==> src/rtl/branch_target_predictor.sv <==
// Tagged direct-mapped branch target buffer with saturating direction counters.
// FETCH gets a zero-latency next-PC prediction; DECODE allocates entries; EXECUTE trains them.
module branch_target_predictor #(
    parameter int ADDR_W   = 32,
    parameter int ENTRIES  = 16,
    parameter int CTR_BITS = 2,
    parameter int CTR_INIT = 1
) (
    input  logic              clk,
    input  logic              rst_n,
    input  logic [ADDR_W-1:0] f_pc,
    output logic              f_predict_valid,
    output logic [ADDR_W-1:0] f_predict_addr,
    input  logic              d_is_branch,
    input  logic [ADDR_W-1:0] d_pc,
    input  logic [ADDR_W-1:0] d_target_addr,
    input  logic              x_valid,
    input  logic [ADDR_W-1:0] x_pc,
    input  logic              x_taken,
    input  logic              flush
);

    localparam int IDX_W = $clog2(ENTRIES);
    localparam int TAG_W = ADDR_W - IDX_W - 2;

    localparam logic [CTR_BITS-1:0] CTR_RST = CTR_BITS'(CTR_INIT);
    localparam logic [CTR_BITS-1:0] CTR_MAX = '1;
    localparam logic [CTR_BITS-1:0] CTR_ONE = CTR_BITS'(1);
    localparam logic [ADDR_W-1:0]   PC_STEP = ADDR_W'(4);

    logic                valid_q  [ENTRIES];
    logic                valid_d  [ENTRIES];
    logic [TAG_W-1:0]    tag_q    [ENTRIES];
    logic [TAG_W-1:0]    tag_d    [ENTRIES];
    logic [ADDR_W-1:0]   target_q [ENTRIES];
    logic [ADDR_W-1:0]   target_d [ENTRIES];
    logic [CTR_BITS-1:0] ctr_q    [ENTRIES];
    logic [CTR_BITS-1:0] ctr_d    [ENTRIES];

    logic [IDX_W-1:0] f_idx, d_idx, x_idx;
    logic [TAG_W-1:0] f_tag, d_tag, x_tag;
    logic             f_hit, d_hit, x_hit;
    logic             f_taken;
    logic             train_drop;

    assign f_idx = f_pc[IDX_W+1:2];
    assign d_idx = d_pc[IDX_W+1:2];
    assign x_idx = x_pc[IDX_W+1:2];
    assign f_tag = f_pc[ADDR_W-1:IDX_W+2];
    assign d_tag = d_pc[ADDR_W-1:IDX_W+2];
    assign x_tag = x_pc[ADDR_W-1:IDX_W+2];

    assign f_hit = valid_q[f_idx] && (tag_q[f_idx] == f_tag);
    assign d_hit = valid_q[d_idx] && (tag_q[d_idx] == d_tag);
    assign x_hit = valid_q[x_idx] && (tag_q[x_idx] == x_tag);

    // A replacing allocate at the trained index discards that cycle's training.
    assign train_drop = d_is_branch && !d_hit && (d_idx == x_idx);

    // Zero-latency lookup against pre-edge table state.
    always_comb begin
        f_taken         = f_hit && ctr_q[f_idx][CTR_BITS-1];
        f_predict_valid = f_taken;
        f_predict_addr  = f_taken ? target_q[f_idx] : f_pc + PC_STEP;
    end

    // Next table state: flush, else training then allocate/refresh.
    always_comb begin
        valid_d  = valid_q;
        tag_d    = tag_q;
        target_d = target_q;
        ctr_d    = ctr_q;
        if (flush) begin
            for (int i = 0; i < ENTRIES; i++) begin
                valid_d[i] = 1'b0;
            end
        end else begin
            if (x_valid && x_hit && !train_drop) begin
                if (x_taken && ctr_q[x_idx] != CTR_MAX) begin
                    ctr_d[x_idx] = ctr_q[x_idx] + CTR_ONE;
                end else if (!x_taken && ctr_q[x_idx] != '0) begin
                    ctr_d[x_idx] = ctr_q[x_idx] - CTR_ONE;
                end
            end
            if (d_is_branch) begin
                target_d[d_idx] = d_target_addr;
                if (!d_hit) begin
                    valid_d[d_idx] = 1'b1;
                    tag_d[d_idx]   = d_tag;
                    ctr_d[d_idx]   = CTR_RST;
                end
            end
        end
    end

    // Table registers with asynchronous clear.
    always_ff @(posedge clk or negedge rst_n) begin
        if (!rst_n) begin
            for (int i = 0; i < ENTRIES; i++) begin
                valid_q[i]  <= 1'b0;
                tag_q[i]    <= '0;
                target_q[i] <= '0;
                ctr_q[i]    <= CTR_RST;
            end
        end else begin
            valid_q  <= valid_d;
            tag_q    <= tag_d;
            target_q <= target_d;
            ctr_q    <= ctr_d;
        end
    end

endmodule

==> config.mk <==
export PLATFORM = asap7
export DESIGN_NAME = branch_target_predictor
export DESIGN_NICKNAME = d
export VERILOG_FILES = /design/src/rtl/branch_target_predictor.sv
export SDC_FILE = /design/constraint.sdc
export NUM_CORES = 2
export LEC_CHECK = 0
export ABC_AREA = 1
export BUFFER_PORTS_ARGS = -buffer_cell BUFx2_ASAP7_75t_R
export CAP_MARGIN = 15
export CORE_UTILIZATION = 40
export CORNER = BC
export DETAILED_ROUTE_END_ITERATION = 10
export GPL_ROUTABILITY_DRIVEN = 0
export GPL_TIMING_DRIVEN = 0
export HOLD_SLACK_MARGIN = 12.0
export PLACE_DENSITY = 0.57
export SLEW_MARGIN = 20
export SYNTH_ARGS = -nofsm -noshare
export SYNTH_HDL_FRONTEND = slang
export SYNTH_SLANG_ARGS = --single-unit
export TNS_END_PERCENT = 30
==> constraint.sdc <==
# times in ps, capacitances in fF
create_clock -name clk -period 660 [get_ports clk]
set_input_delay 198 -clock clk [delete_from_list [all_inputs] [get_ports clk]]
set_output_delay 198 -clock clk [all_outputs]
set_load 1 [all_outputs]
After elaboration in Yosys (flattened, before gate mapping)
Index checks and enable logic that the tools add are counted.
{"block": "word_totals", "ff_bits": 976, "input_bits": 134}
{"block": "op_classes", "addsub": 3, "magnitude_cmp": 5, "eq_ne": 6, "n_mux": 51, "bitwise_logic": 9, "reduce_logical": 20}
{"operator": "512-bit bitwise mux", "n": 1}
{"operator": "416-bit bitwise mux", "n": 1}
{"operator": "32-bit two-way mux", "n": 10}
{"operator": "26-bit binary-select mux with 4-bit select", "n": 3}
{"operator": "26-bit two-way mux", "n": 7}
{"operator": "32-bit binary-select mux with 4-bit select", "n": 1}
{"operator": "32-bit demux with 4-bit select", "n": 1}
{"operator": "26-bit demux with 4-bit select", "n": 1}
{"operator": "26-bit equality test", "n": 3}
{"operator": "32-bit bitwise mux", "n": 2}
{"operator": "16-bit two-way mux", "n": 3}
{"operator": "32-bit by 3-bit adder with 32-bit output, second input constant", "n": 1}
{"operator": "16-bit bitwise OR", "n": 2}
{"operator": "16-bit bitwise AND", "n": 1}
{"operator": "2-bit binary-select mux with 4-bit select", "n": 2}
{"operator": "2-bit demux with 4-bit select", "n": 2}
{"operator": "16-bit inverter", "n": 1}
{"operator": "5-bit greater-or-equal comparator, second input constant", "n": 3}
{"operator": "4-bit inverter with 5-bit output", "n": 3}
{"operator": "1-bit binary-select mux with 4-bit select", "n": 3}
{"operator": "1-bit logical AND", "n": 12}
{"operator": "2-bit two-way mux", "n": 6}
{"operator": "5-bit by 1-bit < comparator with 1-bit output, second input constant", "n": 2}
{"operator": "1-bit two-way mux", "n": 7}
{"operator": "10 further kinds", "n": 16}

Longest topological paths before layout
{"block": "depth", "word_depth": 16, "ltp_mapped": 23}

Least setup slack after synthesis
Ideal clock, no wire load.
{"block": "synth_timing", "path_kind": "input-to-output", "start": "input port f_pc[3]", "end": "output port f_predict_addr[18]", "arrival_ps": 485.6, "required_time_ps": 462.0, "slack_ps": -23.6, "path_stages": 17, "n_path_buf": 4, "path_cell_list": "INVx1 > BUFx3 > BUFx2 > BUFx3 > OA21x2 > OAI21x1 > OA211x2 > OAI21x1 > AND3x1 > NOR2x1 > NAND3x1 > NOR2x1 > NAND2x1 > NOR2x2 > BUFx3 > AND2x2 > NOR2x1"}
{"block": "synth_between", "elab_chain_cells": 8, "word_cells_on_any_way": 18, "cone_classes": "1 x add/sub; 1 x eq/ne; 13 x mux; 1 x bitwise; 2 x reduce/logical"}
{"element": "start: declaration", "line_no": "11", "text": "input logic [ADDR_W-1:0] f_pc,"}
{"element": "4-bit inverter with 5-bit output (implied by the code)", "line_no": "53, 62, 64"}
{"element": "26-bit binary-select mux with 4-bit select", "line_no": "53", "text": "assign f_hit = valid_q[f_idx] && (tag_q[f_idx] == f_tag);"}
{"element": "26-bit two-way mux (implied by the code) (2 in a row)", "line_no": "53"}
{"element": "26-bit equality test", "line_no": "53"}
{"element": "1-bit logical AND", "line_no": "53"}
{"element": "1-bit logical AND", "line_no": "62", "text": "f_taken = f_hit && ctr_q[f_idx][CTR_BITS-1];"}
{"element": "32-bit two-way mux *", "line_no": "64", "text": "f_predict_addr = f_taken ? target_q[f_idx] : f_pc + PC_STEP;"}
{"element": "end: declaration", "line_no": "13", "text": "output logic [ADDR_W-1:0] f_predict_addr,"}
Every way passes the cells marked *; elsewhere a longest branch is shown, timed or not. The select of a mux whose other input is x is not followed.

Final worst setup path
{"block": "layout_timing", "start": "input port f_pc[5]", "end": "output port f_predict_addr[9]"}
Same word-level chain as after synthesis.

==> results.ini <==
[detailed_routing]
wl_m3_mm = 21.6
drtIter0Drc = 2677
routed_wl_mm = 52.1
dr.pass1.iters = 6
vias = 95743
wl_m4_mm = 11.8
wl_per_cell_um = 5.17
drcViolationCount = 0
antenna_left = 0
drt-vias-per-instance = 9.50
wl_m2_mm = 15.4

[clock_tree]
cts_root_buf = BUFx16f
insertion_delay_ps = 91
cts.sinks = 976
clk_path_buf_depth = 3
cts_tree = done
cts_buffers = 57
ctsHtreeMaxLevel = 2
clk_pin_slew_ps = 14
holdBufCountCts = 0

[worst_setup_path]
crit_required_ps = 462
path_class = primary input to output port
path_cells = BUFx2 -> INVx1 -> BUFx4f -> BUFx6f -> NAND2x1 -> OAI21x1 -> BUFx3 -> OAI21x1 -> NOR2x1 -> NAND2x1 -> NOR2x1 -> NAND2x2 -> NOR2x2 -> BUFx6f -> NAND2x2 -> OAI21x1 -> BUFx3
crit_slowest_cell = BUFx2
reg2reg_from = tag_q[255]
cp_max_fo = 10
r2r_setup_slack_ps = 201
crit_path_frequent_cell = OAI21x1
crit_path_start_kind = primary input
reg2reg_depth = 17
worstSetupEndpointType = output port
cp.buffers_inverters = 7
cp_data_arrival_time_ps = 553
r2r-end = tag_q[333]
cp_slowest_stage_delay_ps = 28
critical_path.top_delay_family = buffers and inverters

[synthesis]
ys_warn_count = 1
synth_top_area_cell = DFFASRHQNx1
netlist.area_leader.share_pct = 35.7
ys_async_sr_fraction_pct = 100
seq_area_frac_synth_pct = 35.7
syn_inst = 8242
syn-cell-area_sq_um = 1040
yosys-top-cells-area = DFFASRHQNx1 (36%), NOR2x1 (15%), AO21x1 (9.2%)
synth_top_flop_cell = DFFASRHQNx1
syn_avg_cell_area_sq_um = 0.126
ys_types = 46
ys_ff_latch = 976

[sta]
finalCritPeriodShare_pct = 114
timing.hold.ws_ps = 46.0
rsz0062_at_grt = yes
slew_headroom_pct = 8.54
clock.fmax_mhz = 1330
layout_setup_ws_ps = -91.4
fin_crit_ps = 751
setup_viol = 33
worst_pin_slew_ps = 293
finalHoldViolCount = 0
finalClockSkew_ps = 16.8
slew_violations = 0

[grt]
grt_usage_pct = 21.4
grt_max_degree = 100
grt-ovfl-total = 0
grt_pass1_wl_mm = 65.5
grt_pass1_vias = 74029

[floorplanning]
die-area_sq_um = 2800
io_pins = 167
start_util_pct = 40.2
rows = 188
die_width_um = 52.9
core_sq_um = 2580
die_h_um = 52.9

[min_path]
hp-class = flop to flop
min_to = ctr_q[23]
min_from = ctr_q[23]
min_path_cells = 1

[pwr]
vdd_ir_drop_max_mv = 4.34
p_leak_nw = 584
finalPower_mw = 8.24
p_per_area_nw_per_um2 = 7100

[placed_design]
dpl.hpwl_mm = 36.9
port-buffer-count = 124
dp.cells = 9919

[outcome]
violations = setup timing
status = complete, but fails checks

[finish]
diodes = 0
layout-drive-gt1-share_pct = 17.5
area_growth_pct = 11.8
fin_cells = 10082
fin_nets = 9602
mostFrequentLayoutCells = NOR2x1 (1781), AO21x1 (1097), DFFASRHQNx1 (976), TIEHIx1 (976), INVx1 (927)
final_common_cell = NOR2x1
final_util_pct = 44.9

[run]
maxCapViolCount = 0

==> synth_stat cells, types with 82 or more instances <==
master,count
NAND2x1,637
AO221x1,82
OAI21x1,511
BUFx2,433
INVx1,931
AO21x1,1097
AOI21x1,409
DFFASRHQNx1,976
OA211x2,90
NOR2x1,1789
OA21x2,344
BUFx3,138
NAND3x1,119
==> flip-flops by register name (all words and copies together) (netlist names) <==
signal,cells
valid_q,16
target_q,512
ctr_q,32
tag_q,416
==> power breakdown <==
part / switching [mW] / total, mW / internal (mW)
sequential: 0.559 / 3.18 / 2.62
combinational: 1.61 / 2.78 / 1.17
clock: 0.973 / 2.28 / 1.31
==> worst register-to-register path, stage by stage (launching register included) <==
cell and delay (ps):
DFFASRHQNx1 70, NOR2x1 25, OAI21x1 16, INVx1 9, OAI21x1 13, NAND2x1 10
OAI21x1 11, NAND2x1 11, NAND2x1 26, NOR2x1 17, NAND2x1 11, NOR2x1 13
AOI21x1 22, BUFx6f 25, NAND3x1 23, NOR2x2 38, BUFx2 52, AO21x1 42
==> cell type report <==
| class | instances | area (sq um) |
|---|---|---|
| clock buffers | 76 | 27.5 |
| repair buffers | 193 | 20.0 |
| plain buffers | 644 | 60.5 |
| tie cells | 976 | 42.7 |
| multi-input cells | 5674 | 575 |
| inverters | 946 | 41.9 |
| clock inverters | 31 | 5.76 |
| flip-flops and latches | 976 | 370 |
| well taps | 566 | 16.5 |
| fillers | 13570 | 1420 |
==> metal layers <==
metal | vias up | GRT usage (%) | share of wire, %
M7 | - | 0.0374 | 0.038
M6 | 17 | 0.388 | 0.54
M5 | 264 | 6.91 | 5.7
M4 | 2037 | 17.5 | 23
M3 | 12360 | 37.8 | 41
M2 | 52742 | 44.6 | 30
M1 | 28323 | - | -
==> how the worst max path moves through the flow <==
stage	from	to	slack, ps	cells after the start
2_1_floorplan	f_pc[3]	f_predict_addr[26]	0.7	15
3_3_place_gp	rst_n	ctr_q[18]	-1447	1
3_5_place_dp	f_pc[3]	f_predict_addr[18]	-150	19
4_1_cts	f_pc[2]	f_predict_addr[25]	-73	19
5_1_grt	f_pc[3]	f_predict_addr[1]	-86	22
6_report	f_pc[5]	f_predict_addr[9]	-91	17
==> per-stage QoR <==
step,instance area (sq um),setup TNS [ps],setup slack [ps]
4_1_cts,1160,-2262,-72.9
6_report,1160,-2805,-91.4
2_1_floorplan,1080,0,0.705
5_1_grt,1160,-2667,-86.2
3_3_place_gp,1110,-844850,-1447
3_5_place_dp,1110,-4543,-150
==> cell families (layout without fill, tap and decap cells) <==
logic type	after synthesis	count (layout)	synth area share (%)
flops	976	976	35.7
xor+xnor	56	56	0.866
simple gates	2812	2812	25.3
buf+inv	1591	1890	9.18
other cells	1	976	0.00422
compound gates	2806	2806	29.0
==> timing repair <==
item,in CTS,in global routing
resized for setup,261,28
gates cloned,6,1
setup buffers,43,5
setup endpoints to repair,33,33
pin swaps,31,18
Power figures use the tool's default switching activity.
